This run uses the ASAP7 PDK with modified .lib files. The gates' delay, capacitance and power values were changed, so the results differ from those of the original ASAP7. The other PDK files (.lef, .gds, wire RC) are unchanged.

## config.mk

```make
export PLATFORM = asap7
export DESIGN_NAME = apb_uart_fifo_regs
export DESIGN_NICKNAME = d
export VERILOG_FILES = /design/src/rtl/apb_uart_fifo_regs.sv
export SDC_FILE = /design/constraint.sdc
export NUM_CORES = 1
export LEC_CHECK = 0
export ABC_AREA = 1
export BUFFER_PORTS_ARGS = -buffer_cell BUFx3_ASAP7_75t_R
export CAP_MARGIN = 20
export CORE_ASPECT_RATIO = 0.9
export CORE_MARGIN = 1.2
export CORE_UTILIZATION = 44
export CORNER = TC
export DETAILED_ROUTE_END_ITERATION = 10
export GPL_ROUTABILITY_DRIVEN = 0
export PLACE_DENSITY = 0.63
export SLEW_MARGIN = 5
export SYNTH_ARGS = -nofsm -noshare
export SYNTH_HDL_FRONTEND = slang
export SYNTH_SLANG_ARGS = --single-unit
export TC_NLDM_LIB_FILES = /design/modified/asap7sc7p5t_AO_RVT_TT_nldm_211120.lib /design/modified/asap7sc7p5t_INVBUF_RVT_TT_nldm_220122.lib /design/modified/asap7sc7p5t_OA_RVT_TT_nldm_211120.lib /design/modified/asap7sc7p5t_SIMPLE_RVT_TT_nldm_211120.lib /design/modified/asap7sc7p5t_SEQ_RVT_TT_nldm_220123.lib
```

## constraint.sdc

```tcl
# times in ps, capacitances in fF
create_clock -name PCLK -period 930 [get_ports PCLK]
set_input_delay 93 -clock PCLK [delete_from_list [all_inputs] [get_ports PCLK]]
set_output_delay 93 -clock PCLK [all_outputs]
set_load 2 [all_outputs]
```

## src/rtl/apb_uart_fifo_regs.sv

```systemverilog
// APB3 register block for the UART: DATA/STATUS/CTRL/INT registers in front of TX and RX FIFOs.
// Zero wait states; PRDATA and PSLVERR are combinational during the access phase.
module apb_uart_fifo_regs #(
    parameter int DATA_W   = 8,
    parameter int TX_DEPTH = 16,
    parameter int RX_DEPTH = 16,
    parameter int ADDR_W   = 8
) (
    input  logic              PCLK,
    input  logic              PRESETn,
    input  logic              PSEL,
    input  logic              PENABLE,
    input  logic              PWRITE,
    input  logic [ADDR_W-1:0] PADDR,
    input  logic [31:0]       PWDATA,
    output logic [31:0]       PRDATA,
    output logic              PREADY,
    output logic              PSLVERR,
    output logic [DATA_W-1:0] utx_data,
    output logic              utx_valid,
    input  logic              utx_ready,
    input  logic [DATA_W-1:0] urx_data,
    input  logic              urx_valid,
    input  logic              urx_error,
    output logic              irq
);
    localparam int TX_PW = $clog2(TX_DEPTH);
    localparam int RX_PW = $clog2(RX_DEPTH);
    localparam int TX_CW = TX_PW + 1;
    localparam int RX_CW = RX_PW + 1;
    localparam int WI_W  = ADDR_W - 2;
    localparam logic [8:0] TX_THR_MASK = 9'((1 << TX_CW) - 1);
    localparam logic [8:0] RX_THR_MASK = 9'((1 << RX_CW) - 1);

    logic [DATA_W-1:0] tx_mem_q [TX_DEPTH];
    logic [DATA_W-1:0] rx_mem_q [RX_DEPTH];

    logic [TX_PW-1:0] tx_wptr_q, tx_wptr_d, tx_rptr_q, tx_rptr_d;
    logic [RX_PW-1:0] rx_wptr_q, rx_wptr_d, rx_rptr_q, rx_rptr_d;
    logic [TX_CW-1:0] tx_count_q, tx_count_d;
    logic [RX_CW-1:0] rx_count_q, rx_count_d;
    logic             tx_en_q, tx_en_d, rx_en_q, rx_en_d;
    logic [7:0]       tx_thr_q, tx_thr_d, rx_thr_q, rx_thr_d;
    logic [5:0]       int_en_q, int_en_d;
    logic [3:0]       sticky_q, sticky_d;
    logic             irq_q, irq_d;

    logic            acc, wr, rd;
    logic [WI_W-1:0] widx;
    logic            sel_data, sel_stat, sel_ctrl, sel_inten, sel_intst, sel_level, mapped;
    logic            tx_full, tx_empty, rx_full, rx_empty;
    logic            tx_push_req, tx_push, tx_pop, tx_flush;
    logic            rx_pop_req, rx_pop, rx_push, rx_flush;
    logic            tx_low, rx_high;
    logic [5:0]      int_stat;
    logic [3:0]      sticky_set;
    logic [8:0]      tx_lvl, rx_lvl;
    logic            unused_bits;

    assign acc  = PSEL & PENABLE;
    assign wr   = acc & PWRITE;
    assign rd   = acc & ~PWRITE;
    assign widx = PADDR[ADDR_W-1:2];

    assign sel_data  = (widx == WI_W'(0));
    assign sel_stat  = (widx == WI_W'(1));
    assign sel_ctrl  = (widx == WI_W'(2));
    assign sel_inten = (widx == WI_W'(3));
    assign sel_intst = (widx == WI_W'(4));
    assign sel_level = (widx == WI_W'(5));
    assign mapped    = sel_data | sel_stat | sel_ctrl | sel_inten | sel_intst | sel_level;

    // Full/empty come from the registered counts, so same-cycle traffic never changes them.
    assign tx_full  = (tx_count_q == TX_CW'(TX_DEPTH));
    assign tx_empty = (tx_count_q == '0);
    assign rx_full  = (rx_count_q == RX_CW'(RX_DEPTH));
    assign rx_empty = (rx_count_q == '0);

    assign tx_flush    = wr & sel_ctrl & PWDATA[2];
    assign rx_flush    = wr & sel_ctrl & PWDATA[3];
    assign tx_push_req = wr & sel_data;
    assign tx_push     = tx_push_req & ~tx_full & ~tx_flush;
    assign tx_pop      = utx_valid & utx_ready & ~tx_flush;
    assign rx_pop_req  = rd & sel_data;
    assign rx_pop      = rx_pop_req & ~rx_empty & ~rx_flush;
    assign rx_push     = urx_valid & rx_en_q & ~rx_full & ~rx_flush;

    assign utx_valid = tx_en_q & ~tx_empty;
    assign utx_data  = tx_mem_q[tx_rptr_q];
    assign PREADY    = 1'b1;
    assign irq       = irq_q;

    assign tx_lvl   = 9'(tx_count_q);
    assign rx_lvl   = 9'(rx_count_q);
    assign tx_low   = (tx_lvl <= ({1'b0, tx_thr_q} & TX_THR_MASK));
    assign rx_high  = ~rx_empty & (rx_lvl >= ({1'b0, rx_thr_q} & RX_THR_MASK));
    assign int_stat = {sticky_q, rx_high, tx_low};

    assign sticky_set = {urx_error,
                         rx_pop_req & rx_empty,
                         urx_valid & rx_en_q & rx_full & ~rx_flush,
                         tx_push_req & tx_full};

    assign unused_bits = ^{PADDR[1:0], PWDATA};

    always_comb begin
        PRDATA  = 32'h0;
        PSLVERR = acc & (~mapped | (sel_data & (PWRITE ? tx_full : rx_empty)));
        if (rd) begin
            unique case (1'b1)
                sel_data:  PRDATA = rx_empty ? 32'h0 : 32'(rx_mem_q[rx_rptr_q]);
                sel_stat:  PRDATA = {28'h0, rx_full, rx_empty, tx_full, tx_empty};
                sel_ctrl:  PRDATA = {8'h00, rx_thr_q, tx_thr_q, 6'h00, rx_en_q, tx_en_q};
                sel_inten: PRDATA = {26'h0, int_en_q};
                sel_intst: PRDATA = {26'h0, int_stat};
                sel_level: PRDATA = {7'h0, rx_lvl, 7'h0, tx_lvl};
                default:   PRDATA = 32'h0;
            endcase
        end
    end

    always_comb begin
        tx_wptr_d  = tx_wptr_q;
        tx_rptr_d  = tx_rptr_q;
        tx_count_d = tx_count_q;
        rx_wptr_d  = rx_wptr_q;
        rx_rptr_d  = rx_rptr_q;
        rx_count_d = rx_count_q;
        tx_en_d    = tx_en_q;
        rx_en_d    = rx_en_q;
        tx_thr_d   = tx_thr_q;
        rx_thr_d   = rx_thr_q;
        int_en_d   = int_en_q;
        sticky_d   = sticky_q;

        if (tx_flush) begin
            tx_wptr_d  = '0;
            tx_rptr_d  = '0;
            tx_count_d = '0;
        end else begin
            if (tx_push) tx_wptr_d = tx_wptr_q + TX_PW'(1);
            if (tx_pop)  tx_rptr_d = tx_rptr_q + TX_PW'(1);
            if (tx_push && !tx_pop)      tx_count_d = tx_count_q + TX_CW'(1);
            else if (!tx_push && tx_pop) tx_count_d = tx_count_q - TX_CW'(1);
        end

        if (rx_flush) begin
            rx_wptr_d  = '0;
            rx_rptr_d  = '0;
            rx_count_d = '0;
        end else begin
            if (rx_push) rx_wptr_d = rx_wptr_q + RX_PW'(1);
            if (rx_pop)  rx_rptr_d = rx_rptr_q + RX_PW'(1);
            if (rx_push && !rx_pop)      rx_count_d = rx_count_q + RX_CW'(1);
            else if (!rx_push && rx_pop) rx_count_d = rx_count_q - RX_CW'(1);
        end

        if (wr && sel_ctrl) begin
            tx_en_d  = PWDATA[0];
            rx_en_d  = PWDATA[1];
            tx_thr_d = PWDATA[15:8];
            rx_thr_d = PWDATA[23:16];
        end
        if (wr && sel_inten) int_en_d = PWDATA[5:0];

        // Clear first, then OR in new events so a coincident event survives the W1C.
        if (wr && sel_intst) sticky_d = sticky_q & ~PWDATA[5:2];
        sticky_d = sticky_d | sticky_set;

        irq_d = |(int_stat & int_en_q);
    end

    always_ff @(posedge PCLK) begin
        if (tx_push) tx_mem_q[tx_wptr_q] <= PWDATA[DATA_W-1:0];
        if (rx_push) rx_mem_q[rx_wptr_q] <= urx_data;
    end

    always_ff @(posedge PCLK or negedge PRESETn) begin
        if (!PRESETn) begin
            tx_wptr_q  <= '0;
            tx_rptr_q  <= '0;
            tx_count_q <= '0;
            rx_wptr_q  <= '0;
            rx_rptr_q  <= '0;
            rx_count_q <= '0;
            tx_en_q    <= 1'b0;
            rx_en_q    <= 1'b0;
            tx_thr_q   <= '0;
            rx_thr_q   <= '0;
            int_en_q   <= '0;
            sticky_q   <= '0;
            irq_q      <= 1'b0;
        end else begin
            tx_wptr_q  <= tx_wptr_d;
            tx_rptr_q  <= tx_rptr_d;
            tx_count_q <= tx_count_d;
            rx_wptr_q  <= rx_wptr_d;
            rx_rptr_q  <= rx_rptr_d;
            rx_count_q <= rx_count_d;
            tx_en_q    <= tx_en_d;
            rx_en_q    <= rx_en_d;
            tx_thr_q   <= tx_thr_d;
            rx_thr_q   <= rx_thr_d;
            int_en_q   <= int_en_d;
            sticky_q   <= sticky_d;
            irq_q      <= irq_d;
        end
    end
endmodule

```

## asap7_excerpts/config.mk

```make
# Some lines of asap7/config.mk
# The design's config.mk overrides what is set with ?=.
export DONT_USE_CELLS          = *x1p*_ASAP7* *xp*_ASAP7*
export DONT_USE_CELLS          += SDF* ICG*
export PLACE_DENSITY ?= 0.60
export MIN_ROUTING_LAYER       ?= M2
export MIN_CLK_ROUTING_LAYER   ?= M4
export MAX_ROUTING_LAYER       ?= M7
```

## asap7_excerpts/tech.lef

```lef
# Some lines of asap7/lef/asap7_tech_1x_201209.lef
LAYER M1
  TYPE ROUTING ;
  DIRECTION VERTICAL ;
  PITCH 0.036 ;
  WIDTH 0.018 ;
END M1
LAYER M2
  TYPE ROUTING ;
  DIRECTION HORIZONTAL ;
  WIDTH 0.018 ;
  PITCH 0.045 0.036 ;
END M2
LAYER M3
  TYPE ROUTING ;
  DIRECTION VERTICAL ;
  PITCH 0.036 ;
  WIDTH 0.018 ;
END M3
LAYER M4
  TYPE ROUTING ;
  DIRECTION HORIZONTAL ;
  PITCH 0.048 ;
  WIDTH 0.024 ;
END M4
LAYER M5
  TYPE ROUTING ;
  DIRECTION VERTICAL ;
  PITCH 0.048 ;
  WIDTH 0.024 ;
END M5
LAYER M6
  TYPE ROUTING ;
  DIRECTION HORIZONTAL ;
  PITCH 0.064 ;
  WIDTH 0.032 ;
END M6
LAYER M7
  TYPE ROUTING ;
  DIRECTION VERTICAL ;
  PITCH 0.064 ;
  WIDTH 0.032 ;
  TYPE ROUTING ;
  DIRECTION VERTICAL ;
END M7
# Some lines of asap7/lef/asap7sc7p5t_28_R_1x_220121a.lef
SITE asap7sc7p5t
  CLASS CORE ;
  SIZE 0.054 BY 0.270 ;
END asap7sc7p5t
```

## asap7_excerpts/setRC.tcl

```tcl
# Some lines of asap7/setRC.tcl
# kohm/um and fF/um, for estimates until the routed wires are extracted.
set_layer_rc -layer M2 -resistance 4.62311E-02 -capacitance 1.84542E-01
set_layer_rc -layer M3 -resistance 3.63251E-02 -capacitance 1.53955E-01
set_layer_rc -layer M4 -resistance 2.03083E-02 -capacitance 1.89434E-01
set_layer_rc -layer M5 -resistance 1.93005E-02 -capacitance 1.71593E-01
set_layer_rc -layer M6 -resistance 1.18619E-02 -capacitance 1.76146E-01
set_layer_rc -layer M7 -resistance 1.25311E-02 -capacitance 1.47030E-01
set_wire_rc -signal -resistance 3.23151E-02 -capacitance 1.73323E-01
set_wire_rc -clock -resistance 5.13971E-02 -capacitance 1.44549E-01
```

## asap7_excerpts/modified/cells.lib

```liberty
/* modified .lib (not the original values) */
/* Excerpt of the modified library that the flow read. It holds, for a selection of cell families,
   the type with the most total area after synthesis of the first run. It also covers part of the
   worst setup path after synthesis of the first run. Delay tables are given for some arcs of that
   path, cut to the rows and columns near its slews and loads. Of an arc's conditions, only those
   that set its delay on the path are kept. The other tables are samples, cut to their first index
   points. All files have the units and conditions of the first. Other cells, attributes and tables
   are omitted. */
/* /design/modified/asap7sc7p5t_AO_RVT_TT_nldm_211120.lib (modified) */
library (asap7sc7p5t_AO_RVT_TT_nldm_211120) {
  delay_model : table_lookup;
  capacitive_load_unit (1,ff);
  leakage_power_unit : "1pW";
  time_unit : "1ps";
  voltage_unit : "1V";
  input_threshold_pct_fall : 50;
  input_threshold_pct_rise : 50;
  nom_voltage : 0.7;
  output_threshold_pct_fall : 50;
  output_threshold_pct_rise : 50;
  slew_lower_threshold_pct_fall : 10;
  slew_lower_threshold_pct_rise : 10;
  slew_upper_threshold_pct_fall : 90;
  slew_upper_threshold_pct_rise : 90;
  lu_table_template (delay_template_7x7_x1) {
    variable_1 : input_net_transition;
    variable_2 : total_output_net_capacitance;
  }
  power_lut_template (power_template_7x7_x1) {
    variable_1 : input_transition_time;
    variable_2 : total_output_net_capacitance;
  }
  cell (AO21x1_ASAP7_75t_R) {
    area : 0.08748;
    leakage_power () {
      value : 44.8932;
    }
    pin (Y) {
      direction : output;
      function : "(A1 * A2) + (B)";
      timing () {
        related_pin : "A1";
        timing_sense : positive_unate;
        timing_type : combinational;
        cell_rise (delay_template_7x7_x1) {
          index_1 ("5, 10, 20");
          index_2 ("0.72, 1.44");
          values ( \
            "22.7185, 27.1775", \
            "24.228, 28.6849", \
            "27.0009, 31.4626" \
          );
        }
      }
      internal_power () {
        related_pin : "B";
        when : "(!A1 * !A2)";
        rise_power (power_template_7x7_x1) {
          index_1 ("5, 10, 20");
          index_2 ("0.72, 1.44, 2.88");
          values ( \
            "0.0707504, 0.0735882, 0.0759115", \
            "0.0678384, 0.0705159, 0.0729246", \
            "0.0649852, 0.0672418, 0.0702814" \
          );
        }
      }
    }
    pin (A1) {
      direction : input;
      capacitance : 0.772875;
      rise_capacitance : 0.772875;
      fall_capacitance : 0.760996;
    }
    pin (A2) {
      direction : input;
      capacitance : 0.792328;
      rise_capacitance : 0.792328;
      fall_capacitance : 0.791758;
    }
    pin (B) {
      direction : input;
      capacitance : 0.793324;
      rise_capacitance : 0.784669;
      fall_capacitance : 0.793324;
    }
  }
}
/* /design/modified/asap7sc7p5t_INVBUF_RVT_TT_nldm_220122.lib (modified) */
library (asap7sc7p5t_INVBUF_RVT_TT_nldm_211120) {
  lu_table_template (delay_template_7x7_x1) {
    variable_1 : input_net_transition;
    variable_2 : total_output_net_capacitance;
  }
  cell (BUFx12f_ASAP7_75t_R) {
    area : 0.26244;
    leakage_power () {
      value : 663.021;
    }
    pin (Y) {
      direction : output;
      function : "A";
    }
    pin (A) {
      direction : input;
      capacitance : 2.53031;
      rise_capacitance : 2.53031;
      fall_capacitance : 2.52872;
    }
  }
  cell (BUFx3_ASAP7_75t_R) {
    area : 0.08748;
    pin (Y) {
      direction : output;
      function : "A";
      timing () {
        related_pin : "A";
        timing_sense : positive_unate;
        timing_type : combinational;
        cell_rise (delay_template_7x7_x1) {
          index_1 ("10, 20");
          index_2 ("2.88, 5.76, 11.52");
          values ( \
            "22.0385, 26.8056, 35.7155", \
            "25.7308, 30.4659, 39.2802" \
          );
        }
      }
    }
    pin (A) {
      direction : input;
      capacitance : 0.679957;
      rise_capacitance : 0.679957;
      fall_capacitance : 0.679931;
    }
  }
  cell (INVx1_ASAP7_75t_R) {
    area : 0.04374;
    leakage_power () {
      value : 25.0678;
    }
    pin (Y) {
      direction : output;
      function : "!A";
    }
    pin (A) {
      direction : input;
      capacitance : 0.657124;
      rise_capacitance : 0.657124;
      fall_capacitance : 0.656826;
    }
  }
  cell (INVx3_ASAP7_75t_R) {
    area : 0.0729;
    pin (Y) {
      direction : output;
      function : "!A";
      timing () {
        related_pin : "A";
        timing_sense : negative_unate;
        timing_type : combinational;
        cell_fall (delay_template_7x7_x1) {
          index_1 ("20, 40");
          index_2 ("1.44, 2.88, 5.76, 11.52");
          values ( \
            "8.63765, 11.3174, 15.4194, 22.084", \
            "11.2286, 14.9578, 20.5898, 29.0032" \
          );
        }
      }
    }
    pin (A) {
      direction : input;
      capacitance : 1.87287;
      rise_capacitance : 1.87168;
      fall_capacitance : 1.87287;
    }
  }
}
/* /design/modified/asap7sc7p5t_OA_RVT_TT_nldm_211120.lib (modified) */
library (asap7sc7p5t_OA_RVT_TT_nldm_211120) {
  lu_table_template (delay_template_7x7_x1) {
    variable_1 : input_net_transition;
    variable_2 : total_output_net_capacitance;
  }
  power_lut_template (power_template_7x7_x1) {
    variable_1 : input_transition_time;
    variable_2 : total_output_net_capacitance;
  }
  cell (OAI21x1_ASAP7_75t_R) {
    area : 0.11664;
    leakage_power () {
      value : 67.2408;
    }
    pin (Y) {
      direction : output;
      function : "(!A1 * !A2) + (!B)";
      timing () {
        related_pin : "A2";
        timing_sense : negative_unate;
        timing_type : combinational;
        cell_rise (delay_template_7x7_x1) {
          index_1 ("10, 20, 40");
          index_2 ("0.72, 1.44");
          values ( \
            "16.9518, 21.0756", \
            "20.5295, 24.9526", \
            "25.7678, 31.0473" \
          );
        }
      }
      internal_power () {
        related_pin : "B";
        when : "(!A1 * A2)";
        rise_power (power_template_7x7_x1) {
          index_1 ("5, 10");
          index_2 ("0.72, 1.44, 2.88");
          values ( \
            "0.20401, 0.206201, 0.209722", \
            "0.198067, 0.202036, 0.203478" \
          );
        }
      }
    }
    pin (A1) {
      direction : input;
      capacitance : 1.51286;
      rise_capacitance : 1.51286;
      fall_capacitance : 1.49199;
    }
    pin (A2) {
      direction : input;
      capacitance : 1.2954;
      rise_capacitance : 1.2954;
      fall_capacitance : 1.29529;
    }
    pin (B) {
      direction : input;
      capacitance : 1.70094;
      rise_capacitance : 1.69803;
      fall_capacitance : 1.70094;
    }
  }
}
/* /design/modified/asap7sc7p5t_SIMPLE_RVT_TT_nldm_211120.lib (modified) */
library (asap7sc7p5t_SIMPLE_RVT_TT_nldm_211120) {
  lu_table_template (delay_template_7x7_x1) {
    variable_1 : input_net_transition;
    variable_2 : total_output_net_capacitance;
  }
  cell (AND3x1_ASAP7_75t_R) {
    area : 0.08748;
    leakage_power () {
      value : 78.5928;
    }
    pin (Y) {
      direction : output;
      function : "(A * B * C)";
      timing () {
        related_pin : "A";
        timing_sense : positive_unate;
        timing_type : combinational;
        cell_rise (delay_template_7x7_x1) {
          index_1 ("20, 40");
          index_2 ("0.72, 1.44");
          values ( \
            "25.0225, 28.5933", \
            "29.7005, 33.3785" \
          );
        }
      }
    }
    pin (A) {
      direction : input;
      capacitance : 0.636935;
      rise_capacitance : 0.63623;
      fall_capacitance : 0.636935;
    }
    pin (B) {
      direction : input;
      capacitance : 0.597256;
      rise_capacitance : 0.597256;
      fall_capacitance : 0.584389;
    }
    pin (C) {
      direction : input;
      capacitance : 0.596473;
      rise_capacitance : 0.596473;
      fall_capacitance : 0.582419;
    }
  }
  cell (FAx1_ASAP7_75t_R) {
    area : 0.20412;
    leakage_power () {
      value : 144.289;
    }
    pin (CON) {
      direction : output;
      function : "(!A * !B) + (!A * !CI) + (!B * !CI)";
      timing () {
        related_pin : "CI";
        timing_sense : negative_unate;
        timing_type : combinational;
        when : "(A * !B)";
        cell_fall (delay_template_7x7_x1) {
          index_1 ("20, 40, 80");
          index_2 ("1.44, 2.88");
          values ( \
            "19.4872, 26.6197", \
            "24.9303, 32.0576", \
            "32.5487, 42.045" \
          );
        }
      }
    }
    pin (SN) {
      direction : output;
      function : "(A * B * !CI) + (A * !B * CI) + (!A * B * CI) + (!A * !B * !CI)";
    }
    pin (A) {
      direction : input;
      capacitance : 1.82696;
      rise_capacitance : 1.82329;
      fall_capacitance : 1.82696;
    }
    pin (B) {
      direction : input;
      capacitance : 1.99671;
      rise_capacitance : 1.99586;
      fall_capacitance : 1.99671;
    }
    pin (CI) {
      direction : input;
      capacitance : 1.49446;
      rise_capacitance : 1.4923;
      fall_capacitance : 1.49446;
    }
  }
  cell (NAND2x1_ASAP7_75t_R) {
    area : 0.08748;
    leakage_power () {
      value : 68.4266;
    }
    pin (Y) {
      direction : output;
      function : "(!A) + (!B)";
    }
    pin (A) {
      direction : input;
      capacitance : 1.48527;
      rise_capacitance : 1.48527;
      fall_capacitance : 1.43096;
    }
    pin (B) {
      direction : input;
      capacitance : 1.4855;
      rise_capacitance : 1.48326;
      fall_capacitance : 1.4855;
    }
  }
  cell (NAND2x2_ASAP7_75t_R) {
    area : 0.1458;
    pin (Y) {
      direction : output;
      function : "(!A) + (!B)";
      timing () {
        related_pin : "A";
        timing_sense : negative_unate;
        timing_type : combinational;
        cell_rise (delay_template_7x7_x1) {
          index_1 ("10, 20");
          index_2 ("1.44, 2.88, 5.76, 11.52");
          values ( \
            "14.0418, 17.5456, 24.4413, 37.8772", \
            "18.3059, 21.8673, 28.707, 42.1756" \
          );
        }
      }
    }
    pin (A) {
      direction : input;
      capacitance : 2.88307;
      rise_capacitance : 2.88307;
      fall_capacitance : 2.77131;
    }
    pin (B) {
      direction : input;
      capacitance : 3.05928;
      rise_capacitance : 3.05721;
      fall_capacitance : 3.05928;
    }
  }
  cell (NOR2x1_ASAP7_75t_R) {
    area : 0.08748;
    leakage_power () {
      value : 32.0045;
    }
    pin (Y) {
      direction : output;
      function : "(!A * !B)";
      timing () {
        related_pin : "A";
        timing_sense : negative_unate;
        timing_type : combinational;
        cell_rise (delay_template_7x7_x1) {
          index_1 ("5, 10, 20");
          index_2 ("0.72, 1.44");
          values ( \
            "9.49606, 12.3667", \
            "11.0345, 13.9278", \
            "13.4771, 16.6966" \
          );
        }
      }
    }
    pin (A) {
      direction : input;
      capacitance : 1.54209;
      rise_capacitance : 1.48416;
      fall_capacitance : 1.54209;
    }
    pin (B) {
      direction : input;
      capacitance : 1.56646;
      rise_capacitance : 1.56646;
      fall_capacitance : 1.56265;
    }
  }
  cell (OR3x1_ASAP7_75t_R) {
    area : 0.08748;
    leakage_power () {
      value : 58.284;
    }
    pin (Y) {
      direction : output;
      function : "(A) + (B) + (C)";
      timing () {
        related_pin : "A";
        timing_sense : positive_unate;
        timing_type : combinational;
        cell_rise (delay_template_7x7_x1) {
          index_1 ("5, 10");
          index_2 ("0.72, 1.44, 2.88");
          values ( \
            "12.6395, 15.5467, 21.0717", \
            "14.2314, 17.1332, 22.6668" \
          );
        }
      }
    }
    pin (A) {
      direction : input;
      capacitance : 0.899094;
      rise_capacitance : 0.899094;
      fall_capacitance : 0.895906;
    }
    pin (B) {
      direction : input;
      capacitance : 0.840654;
      rise_capacitance : 0.823449;
      fall_capacitance : 0.840654;
    }
    pin (C) {
      direction : input;
      capacitance : 0.841089;
      rise_capacitance : 0.822279;
      fall_capacitance : 0.841089;
    }
  }
  cell (TIEHIx1_ASAP7_75t_R) {
    area : 0.04374;
    leakage_power () {
      value : 0.403343;
    }
    pin (H) {
      direction : output;
      function : "1";
    }
  }
  cell (XNOR2x2_ASAP7_75t_R) {
    area : 0.16038;
    pin (Y) {
      direction : output;
      function : "(A * B) + (!A * !B)";
      timing () {
        related_pin : "B";
        timing_sense : negative_unate;
        timing_type : combinational;
        when : "!A";
        cell_fall (delay_template_7x7_x1) {
          index_1 ("40, 80");
          index_2 ("1.44, 2.88, 5.76");
          values ( \
            "66.6156, 72.3668, 81.7424", \
            "75.5099, 81.2196, 90.5664" \
          );
        }
      }
    }
    pin (A) {
      direction : input;
      capacitance : 1.11855;
      rise_capacitance : 1.11365;
      fall_capacitance : 1.11855;
    }
    pin (B) {
      direction : input;
      capacitance : 1.0814;
      rise_capacitance : 1.0814;
      fall_capacitance : 0.961135;
    }
  }
  cell (XOR2x2_ASAP7_75t_R) {
    area : 0.16038;
    leakage_power () {
      value : 95.718;
    }
    pin (Y) {
      direction : output;
      function : "(A * !B) + (!A * B)";
    }
    pin (A) {
      direction : input;
      capacitance : 1.05896;
      rise_capacitance : 0.965019;
      fall_capacitance : 1.05896;
    }
    pin (B) {
      direction : input;
      capacitance : 1.11784;
      rise_capacitance : 1.11784;
      fall_capacitance : 1.10899;
    }
  }
}
/* /design/modified/asap7sc7p5t_SEQ_RVT_TT_nldm_220123.lib (modified) */
library (asap7sc7p5t_SEQ_RVT_TT_nldm_220123) {
  lu_table_template (delay_template_7x7) {
    variable_1 : input_net_transition;
    variable_2 : total_output_net_capacitance;
  }
  power_lut_template (passive_power_template_7x1) {
    variable_1 : input_transition_time;
  }
  cell (DFFASRHQNx1_ASAP7_75t_R) {
    area : 0.37908;
    pin (QN) {
      direction : output;
      function : "IQN";
      timing () {
        related_pin : "CLK";
        timing_sense : non_unate;
        timing_type : rising_edge;
        cell_fall (delay_template_7x7) {
          index_1 ("5, 10");
          index_2 ("1.44, 2.88, 5.76");
          values ( \
            "84.2929, 97.4633, 116.936", \
            "86.794, 99.9708, 119.443" \
          );
        }
      }
    }
    pin (CLK) {
      direction : input;
      capacitance : 0.476786;
      rise_capacitance : 0.476786;
      fall_capacitance : 0.474929;
    }
    pin (D) {
      direction : input;
      capacitance : 0.578529;
      rise_capacitance : 0.578529;
      fall_capacitance : 0.575518;
    }
    pin (RESETN) {
      direction : input;
      capacitance : 0.761984;
      rise_capacitance : 0.761984;
      fall_capacitance : 0.759444;
    }
    pin (SETN) {
      direction : input;
      capacitance : 1.11183;
      rise_capacitance : 1.10956;
      fall_capacitance : 1.11183;
    }
    ff (IQN,IQNN) {
      clear : "!SETN";
      clocked_on : "CLK";
      next_state : "!D";
      preset : "!RESETN";
    }
  }
  cell (DFFHQNx1_ASAP7_75t_R) {
    area : 0.2916;
    leakage_power () {
      value : 158.519;
    }
    pin (QN) {
      direction : output;
      function : "IQN";
    }
    pin (CLK) {
      direction : input;
      capacitance : 0.488978;
      rise_capacitance : 0.488701;
      fall_capacitance : 0.488978;
      internal_power () {
        when : "(!D * !QN)";
        fall_power (passive_power_template_7x1) {
          index_1 ("5, 10, 20");
          values ( \
            "0.568099, 0.564701, 0.558861" \
          );
        }
      }
    }
    pin (D) {
      direction : input;
      capacitance : 0.575587;
      rise_capacitance : 0.575587;
      fall_capacitance : 0.572377;
    }
    ff (IQN,IQNN) {
      clocked_on : "CLK";
      next_state : "!D";
    }
  }
}
```

(results with the modified .lib)
-- The excerpt's cells in the synthesized netlist of the first run
- cells by type (cell type ; count ; area (sq um)):
    DFFHQNx1 ; 256 ; 74.650
    DFFASRHQNx1 ; 55 ; 20.849
    AO21x1 ; 228 ; 19.945
    OAI21x1 ; 146 ; 17.029
    AND3x1 ; 185 ; 16.184
    NAND2x1 ; 169 ; 14.784
    NOR2x1 ; 160 ; 13.997
    BUFx12f ; 36 ; 9.448
    OR3x1 ; 98 ; 8.573
    INVx1 ; 158 ; 6.911
    BUFx3 ; 17 ; 1.487
    NAND2x2 ; 6 ; 0.875
    FAx1 ; 4 ; 0.816
    XOR2x2 ; 3 ; 0.481
    XNOR2x2 ; 1 ; 0.160
    INVx3 ; 2 ; 0.146
    TIEHIx1 ; 1 ; 0.044
    types not in the excerpt (29) ; 354 ; 35.954
    all cells ; 1879 ; 242.334

-- Worst setup path after synthesis of the first run, arc by arc
OpenSTA, ideal clock, no wires.
- kind: reg-to-reg
- launch clock arrival: 0.0 ps
- arcs (cell type ; timing arc ; transitions ; input slew (ps) ; output load (fF) ; arc delay (ps)):
    DFFASRHQNx1 ; CLK->QN ; rise->fall ; 0.0 ; 4.20 ; 103.9
    AND2x2 ; A->Y ; fall->fall ; 67.5 ; 1.71 ; 37.9
    AND3x4 ; A->Y ; fall->fall ; 12.4 ; 4.27 ; 26.6
    INVx1 ; A->Y ; fall->rise ; 14.3 ; 3.81 ; 23.3
    AND3x1 ; A->Y ; rise->rise ; 37.2 ; 0.68 ; 28.8
    BUFx3 ; A->Y ; rise->rise ; 12.6 ; 6.85 ; 29.5
    INVx3 ; A->Y ; rise->fall ; 27.3 ; 4.44 ; 15.2
    NAND2x2 ; A->Y ; fall->rise ; 16.8 ; 5.56 ; 26.9
    FAx1 ; CI->CON ; rise->fall ; 37.5 ; 2.73 ; 30.6
    FAx1 ; CI->CON ; fall->rise ; 43.9 ; 1.08 ; 28.2
    XNOR2x2 ; B->Y ; rise->fall ; 40.8 ; 1.11 ; 65.5
    XOR2x2 ; B->Y ; fall->fall ; 18.7 ; 1.30 ; 46.8
    OAI21x1 ; A2->Y ; fall->rise ; 18.1 ; 0.58 ; 19.0
- arrival time: 482.1 ps
- required time: 891.3 ps
- setup slack: 409.3 ps

(results with the modified .lib)
==> impl_metrics.tcl, run 1 <==
set metrics [dict create \
    hold_class "in -> async" \
    hpwlAfterDp_mm 3.20 \
    synth_comb_area_leader "simple AND/OR/NAND/NOR gates" \
    cp-start-kind "register" \
    fp.dieH_um 24.7 \
    rows 81 \
    synth_adder_area_share 0.00391 \
    m4_length_um 317 \
    final_cell_mix "DFFHQNx1, AO21x1, AND3x1, NAND2x1, NOR2x1" \
    avgSynthCellArea_um2 0.129 \
    viasPerCell 7.60 \
    synth_area_um2 242 \
    setup_violations 0 \
    ys_ff_latch 311 \
    postCtsHoldBufs 0 \
    cts_root_buf "BUFx8" \
    synth.distinct_cells 46 \
    core_um2 540 \
    synth_top_flop_cell "DFFHQNx1" \
    drc_errors 0 \
    cts_max_path_buffers 3 \
    status "finished, final reports clean" \
    worstSetupPathType "reg -> out" \
    io_pins 100 \
    first_iter_violations 300 \
    final_layout_size_suffix_gt1_frac 0.144 \
    crit_arrival_ps 621 \
    ys_async_sr_fraction 0.177 \
    pwr_density_cell_nw_per_um2 6320 \
    area_growth_pct 0.205 \
    dr.pass1.iters 4 \
    top_layer_used "M5" \
    fmax_mhz 1400 \
    clock_latency_ps 102 \
    yosys.area_share.simple 0.268 \
    crit_fanout 55 \
    die-area_um2 669 \
    slew_violations 0 \
    seq_area_frac_synth 0.394 \
    ant_nets 0 \
    hold_violations 0 \
    yosysWarnings 1 \
    finalPower_mw 1.53 \
    fin_ws_ps 216 \
    peakVddDrop_v 0.00315 \
    rsz0062_at_grt "false" \
    cts_max_level 1 \
    cp-end-kind "output port" \
    crit_chain "BUFx6f -> INVx2 -> AO21x1 -> AO21x1 -> NAND2x1 -> AND3x1 -> OAI21x1 -> NAND2x1 -> BUFx3" \
    place_ws_ps 327 \
    period_minus_slack_ps 714 \
    max_stage_delay_ps 110 \
    totalWireLength_mm 4.78 \
    cts_tree "built" \
    syn_inst 1879 \
    drt-m2-wl_mm 1.97 \
    antennaDiodeCount 0 \
    post_cts_resized 0 \
    initial_core_util 0.449 \
    final_common_cell "DFFHQNx1" \
    die_x_um 27.1 \
    grt_max_degree 67 \
    path_clk_slew_ps 22 \
    gr-total-overflow 0 \
    wl_m3_mm 2.36 \
    port_buffers 80 \
    cts_setup_buffers 0 \
    skew_ps 10.7 \
    cts_sinks 311 \
    relSlewSlack 0.167 \
    tightest_slew_ps 267 \
    cellLeakagePower_nw 131 \
    grt_use_total 0.0848 \
    synth_compound_area_frac 0.210 \
    finalCritPeriodShare 0.767 \
    slowest_stage "INVx2" \
    synthXorXnorAreaFrac 0.00265 \
    grt_pass1_wl_mm 7.46 \
    tns_ps 0 \
    vias 15500 \
    layout.nets 1933 \
    grt_pass1_vias 14100 \
    numCtsBuffers 17 \
    wl_per_cell_um 2.33 \
    maxCapViolations 0 \
    worstPathRequired_ps 837 \
]
-- report_power, final --
group / leakage [nW] / internal, mW / total, mW / switching (mW)
logic: 77.1 / 0.236 / 0.577 / 0.340
registers: 45.9 / 0.560 / 0.671 / 0.111
clock network: 8.06 / 0.146 / 0.287 / 0.141
total: 131 / 0.943 / 1.53 / 0.592
-- critical path, delay by kind of cell, from the launching register on --
family / cells / cell delay, ps
buffers and inverters: 3 / 191
AOI/OAI and AO/OA: 3 / 125
DFF: 1 / 89
and+or+nand+nor: 3 / 81
-- kinds of logic (layout without fill, tap and decap cells) --
| family | after synthesis | in the layout |
|---|---|---|
| other cells | 2 | 64 |
| fa+ha+maj | 5 | 5 |
| flops | 311 | 311 |
| xor+xnor | 4 | 4 |
| buf+inv | 342 | 284 |
| compound gates | 494 | 494 |
| simple gates | 721 | 721 |
-- path summary, 6_finish.rpt --
check / endpoint / startpoint / cells after the start / slack (ps)
worst max-delay path: PRDATA[1] / rx_rptr_q[1] / 9 / 216
max in group asynchronous: rx_rptr_q[0] / PRESETn / 2 / 839
worst min register to register: tx_mem_q[6][7] / tx_mem_q[6][7] / 1 / 82
min in group PCLK: tx_thr_q[1] / PWDATA[9] / 2 / 11
worst max register to register: rx_count_q[3] / rx_count_q[2] / 11 / 359
worst min-delay path: tx_thr_q[7] / PRESETn / 2 / 7
-- per-stage QoR --
| step | area (µm²) | utilization | std cells | hold WS, ps |
|---|---|---|---|---|
| 2_1_floorplan | 245 | - | 1941 | 62.3 |
| 3_3_place_gp | 236 | 0.437 | 2015 | 82.3 |
| 3_5_place_dp | 236 | 0.437 | 2015 | 83.1 |
| 4_1_cts | 243 | 0.450 | 2044 | 0.669 |
| 5_1_grt | 243 | 0.450 | 2045 | 5.52 |
| 6_report | 243 | 0.450 | 2045 | 6.64 |
-- metal layers --
layer	up-vias	GRT usage
M5	0	0.0153
M6	0	0
M4	108	0.0121
M2	8637	0.208
M1	6094	-
M3	703	0.176
M7	-	0
-- sequential cells by signal, summed over array words and instances, names as in the netlist --
signal and cells:
sticky_q 4, rx_rptr_q 4, rx_count_q 5, tx_rptr_q 4, int_en_q 6, irq 1, rx_thr_q 8, tx_en_q 1
tx_mem_q 128, rx_en_q 1, tx_wptr_q 4, tx_thr_q 8, rx_wptr_q 4, rx_mem_q 128, tx_count_q 5
-- synthesized netlist by cell type (2+ instances only) --
master	count	area, µm²
DFFHQNx1	256	74.6
AO21x1	228	19.9
AND3x1	185	16.2
NAND2x1	169	14.8
NOR2x1	160	14.0
INVx1	158	6.91
OAI21x1	146	17.0
OR3x1	98	8.57
BUFx2	97	7.07
DFFASRHQNx1	55	20.8
AND2x2	51	4.46
AOI21x1	44	5.13
BUFx12f	36	9.45
AO21x2	27	2.76
BUFx6f	18	2.62
BUFx3	17	1.49
OA21x2	16	1.63
AND3x2	15	1.53
OR4x1	12	1.22
AO22x1	11	1.44
AOI22x1	10	1.46
NOR2x2	8	1.17
AO32x1	7	0.816
BUFx4f	6	0.700
NAND2x2	6	0.875
AND4x1	5	0.510
BUFx5	5	0.583
AND2x4	4	0.583
FAx1	4	0.816
AND4x2	3	0.350
INVx2	3	0.175
XOR2x2	3	0.481
INVx3	2	0.146
OR2x4	2	0.233
-- final cells by class --
type                       count  area (µm²)
inverter                     163        7.32
clock buffer                  24        6.25
clock inverter                 5       0.423
multi-input combinational   1224         118
timing repair buffer          92        8.21
fill                        2727         297
tie                           64        2.80
sequential                   311        95.5
tap                          162        4.72
(Power assumes the default switching activity.)
==> run 2, diff against run 1 <==
--- a/config.mk
+++ b/config.mk
@@ -14,7 +14,7 @@
 export CORNER = TC
 export DETAILED_ROUTE_END_ITERATION = 10
 export GPL_ROUTABILITY_DRIVEN = 0
-export PLACE_DENSITY = 0.63
+export PLACE_DENSITY = 0.65
 export SLEW_MARGIN = 5
 export SYNTH_ARGS = -nofsm -noshare
 export SYNTH_HDL_FRONTEND = slang
==> constraint.sdc (replaced) <==
# times in ps, capacitances in fF
create_clock -name PCLK -period 629 [get_ports PCLK]
set_input_delay 62.9 -clock PCLK [delete_from_list [all_inputs] [get_ports PCLK]]
set_output_delay 62.9 -clock PCLK [all_outputs]
set_load 2 [all_outputs]
(results with the modified .lib)
==> run 2 against run 1 <==
Power grew 49%. Clock power grew 49%. Sequential power grew 48%. Clock skew grew 0.83 ps. Critical endpoint is now PRDATA[5]. Sequential share of layout area shrank 0.73 points. Critical path depth is the same. Clock-buffer cell count grew 1. Via count grew 0.42%. Cell area grew 1.9%. First-iteration DRC count grew 10%.
==> impl_metrics.tcl, run 2 (same netlist as run 1, synthesis figures left out) <==
set metrics [dict create \
    status "finished, final reports clean" \
    sequentialPowerShare 0.434 \
    cp-end-kind "output port" \
    cp-start-kind "register" \
    grt_pass1_wl_mm 7.52 \
    cts_max_level 1 \
    final_cell_mix "DFFHQNx1, AO21x1, AND3x1, NAND2x1, NOR2x1" \
    first_iter_violations 331 \
    rows 81 \
    crit_start "rx_rptr_q[0]" \
    cts_setup_buffers 0 \
    viasPerCell 7.44 \
    gr-total-overflow 0 \
    vias 15600 \
    internal_power_mw 1.40 \
    tns_ps 0 \
    wl_per_cell_um 2.28 \
    worstReg2RegEnd "rx_count_q[3]" \
    hpwlAfterDp_mm 3.22 \
    combPwrFrac 0.378 \
    pwr_density_cell_nw_per_um2 9230 \
    path_clk_slew_ps 20 \
    hold_violations 0 \
    crit_end "PRDATA[5]" \
    final_common_cell "DFFHQNx1" \
    numCtsBuffers 17 \
    max_stage_delay_ps 105 \
    rsz0062_at_grt "false" \
    fillers 2671 \
    tightest_slew_ps 241 \
    rr_worst_depth 11 \
    initial_core_util 0.449 \
    largestRegisters "rx_mem_q: 128 flops, tx_mem_q: 128 flops" \
    grt_pass1_vias 14300 \
    dr.pass1.iters 4 \
    drc_errors 0 \
    postCtsHoldBufs 39 \
    cts_sinks 311 \
    layout.nets 1986 \
    swShare 0.385 \
    relSlewSlack 0.248 \
    cts_max_path_buffers 3 \
    cts_root_buf "BUFx8" \
    skew_ps 11.5 \
    slew_violations 0 \
    crit_family "buffers and inverters" \
    io_pins 100 \
    antennaDiodeCount 0 \
    period_minus_slack_ps 607 \
    area_growth_pct 2.10 \
    core_um2 540 \
    hold_class "in -> reg" \
    r2r_slack_ps 76 \
    die-area_um2 669 \
    finalCritPeriodShare 0.965 \
    cp.depth 9 \
    crit_chain "INVx3 -> BUFx3 -> AND2x2 -> OR3x1 -> NAND2x1 -> AND3x1 -> OAI21x1 -> AOI21x1 -> BUFx3" \
    clock_latency_ps 104 \
    worstReg2RegStart "rx_count_q[2]" \
    path_common_cell "BUFx3" \
    cellLeakagePower_nw 136 \
    worstPathRequired_ps 566 \
    worstSetupPathType "reg -> out" \
    cts_tree "built" \
    die_x_um 27.1 \
    port_buffers 80 \
    totalWireLength_mm 4.79 \
    clockPowerShare 0.188 \
    setup_violations 0 \
    crit_fanout 38 \
    p_sw_uw 880 \
    fin_area_um2 247 \
    peakVddDrop_v 0.00396 \
    maxCapViolations 0 \
    crit_arrival_ps 544 \
    ant_nets 0 \
    grt_max_degree 60 \
    grt_use_total 0.0851 \
    fmax_mhz 1650 \
    postPlaceCellArea_um2 238 \
    fp.dieH_um 24.7 \
    final_layout_size_suffix_gt1_frac 0.167 \
    path_buf_inv 3 \
    slowest_stage "DFFASRHQNx1" \
]
[run 2: worst min path at each step]
stage	startpoint	to	slack (ps)	cells past startpoint
after CTS	urx_valid	sticky_q[1]	2	4
after global placement	tx_mem_q[15][6]	tx_mem_q[15][6]	82	1
after floorplan	PRESETn	int_en_q[0]	32	0
after detailed placement	tx_mem_q[15][6]	tx_mem_q[15][6]	83	1
after global routing	urx_valid	sticky_q[1]	1	4
final	urx_valid	sticky_q[1]	7	4
[run 2: per-layer routing]
layer | wire (µm) | global-route usage | up-vias
M7 | 0 | 0 | -
M6 | 0 | 0 | 0
M5 | 124 | 0.0160 | 2
M4 | 326 | 0.0125 | 113
M3 | 2430 | 0.179 | 674
M2 | 1910 | 0.205 | 8616
M1 | - | - | 6202
[run 2: area by class of cell]
| type | count | area [µm²] | area share |
|---|---|---|---|
| clock buffer | 25 | 6.39 | 0.0258 |
| clock inverter | 4 | 0.583 | 0.00236 |
| inverter | 163 | 7.32 | 0.0296 |
| multi-input combinational | 1224 | 118 | 0.475 |
| sequential | 311 | 95.5 | 0.386 |
| tap | 162 | 4.72 | 0.0191 |
| tie | 64 | 2.80 | 0.0113 |
| timing repair buffer | 145 | 12.5 | 0.0506 |
[run 2: through the flow]
| stage | setup slack, ps | hold WS [ps] | utilization | instances | power, mW |
|---|---|---|---|---|---|
| global placement | 79.2 | 82.0 | 0.440 | 2030 | 1.86 |
| detailed placement | 77.6 | 82.8 | 0.440 | 2030 | 1.87 |
| CTS | 18.2 | 2.08 | 0.458 | 2098 | 2.29 |
| finish | 21.7 | 6.51 | 0.458 | 2098 | 2.28 |
| global route | 2.65 | 1.12 | 0.458 | 2098 | 2.36 |
| floorplan | 108 | 32.2 | - | 1941 | 1.80 |
[run 2: power groups by stage]
stage                     Combinational (mW)  Sequential (mW)  Clock [mW]
after global placement                 0.850             1.01           0
after floorplan                        0.803            0.993           0
final                                  0.863            0.992       0.429
after global routing                   0.907             1.00       0.451
after CTS                              0.864            0.993       0.435
after detailed placement               0.856             1.01           0
[run 2: worst reg2reg max path, stage delays in order (launching register included)]
cell	delay (ps)
DFFASRHQNx1	116
AND2x2	40
AND3x4	28
INVx1	27
AND3x1	59
INVx3	24
NAND2x2	34
FAx1	34
FAx1	31
XNOR2x2	66
XOR2x2	48
OAI21x1	20
==> run 3, diff against run 2 <==
--- a/config.mk
+++ b/config.mk
@@ -10,11 +10,11 @@
 export CAP_MARGIN = 20
 export CORE_ASPECT_RATIO = 0.9
 export CORE_MARGIN = 1.2
-export CORE_UTILIZATION = 44
+export CORE_UTILIZATION = 41
 export CORNER = TC
 export DETAILED_ROUTE_END_ITERATION = 10
 export GPL_ROUTABILITY_DRIVEN = 0
-export PLACE_DENSITY = 0.65
+export PLACE_DENSITY = 0.62
 export SLEW_MARGIN = 5
 export SYNTH_ARGS = -nofsm -noshare
 export SYNTH_HDL_FRONTEND = slang
(results with the modified .lib)
==> run 3 against run 2 <==
Setup slack worse by 1.5 ps. Power up 1.6%. Clock-buffer cell count up 3. Largest cell class unchanged. Final cell count up 2.3%. Hold slack worse by 0.63 ps. First-iteration DRC count down 11%. Register-to-register slack worse by 4 ps. Clock power up 8.4%. Flip-flop and latch count unchanged. Clock skew down 1.7 ps. Global-route usage down 0.43 points. Critical endpoint is now utx_data[3]. Via count up 0.57%.
==> impl_metrics.tcl, run 3 (same netlist as run 1, synthesis figures left out) <==
set metrics [dict create \
    postPlaceCellArea_um2 239 \
    first_iter_violations 295 \
    crit_arrival_ps 546 \
    r2r_slack_ps 72 \
    crit_start "tx_rptr_q[0]" \
    final_cell_mix "DFFHQNx1, AO21x1, AND3x1, NAND2x1, NOR2x1" \
    cts_max_level 1 \
    layout.nets 1985 \
    grt_pass1_vias 14300 \
    initial_core_util 0.418 \
    slew_violations 0 \
    crit_chain "BUFx3 -> AO21x1 -> AOI21x1 -> OR4x1 -> AND3x1 -> AO21x1 -> BUFx3" \
    antennaDiodeCount 0 \
    grt_max_degree 60 \
    period_minus_slack_ps 609 \
    hpwlAfterDp_mm 3.28 \
    pwr_density_cell_nw_per_um2 9310 \
    hold_violations 0 \
    die-area_um2 714 \
    port_buffers 80 \
    rows 84 \
    cellLeakagePower_nw 136 \
    rsz0062_at_grt "false" \
    tns_ps 0 \
    core_um2 579 \
    final_common_cell "DFFHQNx1" \
    wl_per_cell_um 2.28 \
    worstPathRequired_ps 566 \
    cts_sinks 311 \
    fin_cells 2147 \
    place_ws_ps 76.1 \
    vias 15700 \
    dp.cells 2078 \
    drc_errors 0 \
    postCtsHoldBufs 37 \
    max_stage_delay_ps 118 \
    final_layout_size_suffix_gt1_frac 0.167 \
    hp-start "urx_valid" \
    slowest_stage "DFFASRHQNx1" \
    cp-start-kind "register" \
    worstReg2RegStart "rx_count_q[2]" \
    cp-end-kind "output port" \
    io_pins 100 \
    area_growth_pct 2.86 \
    die_x_um 28.0 \
    grt_use_total 0.0809 \
    status "finished, final reports clean" \
    clock_latency_ps 105 \
    path_clk_slew_ps 20 \
    cts_tree "built" \
    dr.pass1.iters 4 \
    fmax_mhz 1640 \
    cts_root_buf "BUFx8" \
    hold_class "in -> reg" \
    crit_fanout 52 \
    worstSetupPathType "reg -> out" \
    totalWireLength_mm 4.89 \
    peakVddDrop_v 0.00304 \
    grt_pass1_wl_mm 7.58 \
    skew_ps 9.79 \
    relSlewSlack 0.331 \
    maxCapViolations 0 \
    cts_setup_buffers 0 \
    gr-total-overflow 0 \
    fin_area_um2 249 \
    fp.dieH_um 25.5 \
    numCtsBuffers 18 \
    largestRegisters "rx_mem_q: 128 flops, tx_mem_q: 128 flops" \
    cts_max_path_buffers 3 \
    setup_violations 0 \
    finalCritPeriodShare 0.968 \
    viasPerCell 7.31 \
    fin_ws_ps 20.2 \
    ant_nets 0 \
    tightest_slew_ps 214 \
]
-- run 3: layout make-up --
class	instances	area, µm²
fill	2893	330
multi-input combinational	1224	118
sequential	311	95.5
timing repair buffer	143	12.3
inverter	163	7.32
clock buffer	28	7.19
tap	211	6.15
tie	64	2.80
clock inverter	3	0.350
-- run 3: layer usage --
metal,routed length (µm),up-vias,global-route usage
M6,0,0,0
M3,2430,632,0.169
M5,100,0,0.0120
M4,340,96,0.0145
M7,0,-,0
M1,-,6199,-
M2,2010,8769,0.194
-- run 3: worst max-delay path: cells and delay by family, from the launching register on --
family,cells,cell delay [ps]
AO/OA/AOI/OAI,3,114
buffers and inverters,2,127
flip-flops,1,118
AND/OR/NAND/NOR,2,67
-- run 3: path summary, 6_finish.rpt --
check	depth (start not counted)	end
min	4	sticky_q[1]
max in group asynchronous	5	tx_rptr_q[0]
min in group asynchronous	5	tx_thr_q[5]
min reg2reg	1	tx_mem_q[6][1]
max	7	utx_data[3]
max reg2reg	11	rx_count_q[3]
-- run 3: power breakdown --
part           switching, mW  leakage, nW  total, mW  internal, mW
registers              0.165         45.9      0.993         0.828
clock network          0.218         9.18      0.465         0.247
logic                  0.507         81.4      0.864         0.356
total                  0.889          136       2.32          1.43
-- run 3: per-stage QoR --
stage                     utilization  hold WS [ps]  total power, mW
after floorplan                     -          32.2             1.80
after global placement          0.412          82.3             1.86
after detailed placement        0.412          83.1             1.87
after CTS                       0.430          2.52             2.33
after global routing            0.430          1.75             2.40
final                           0.430          5.87             2.32
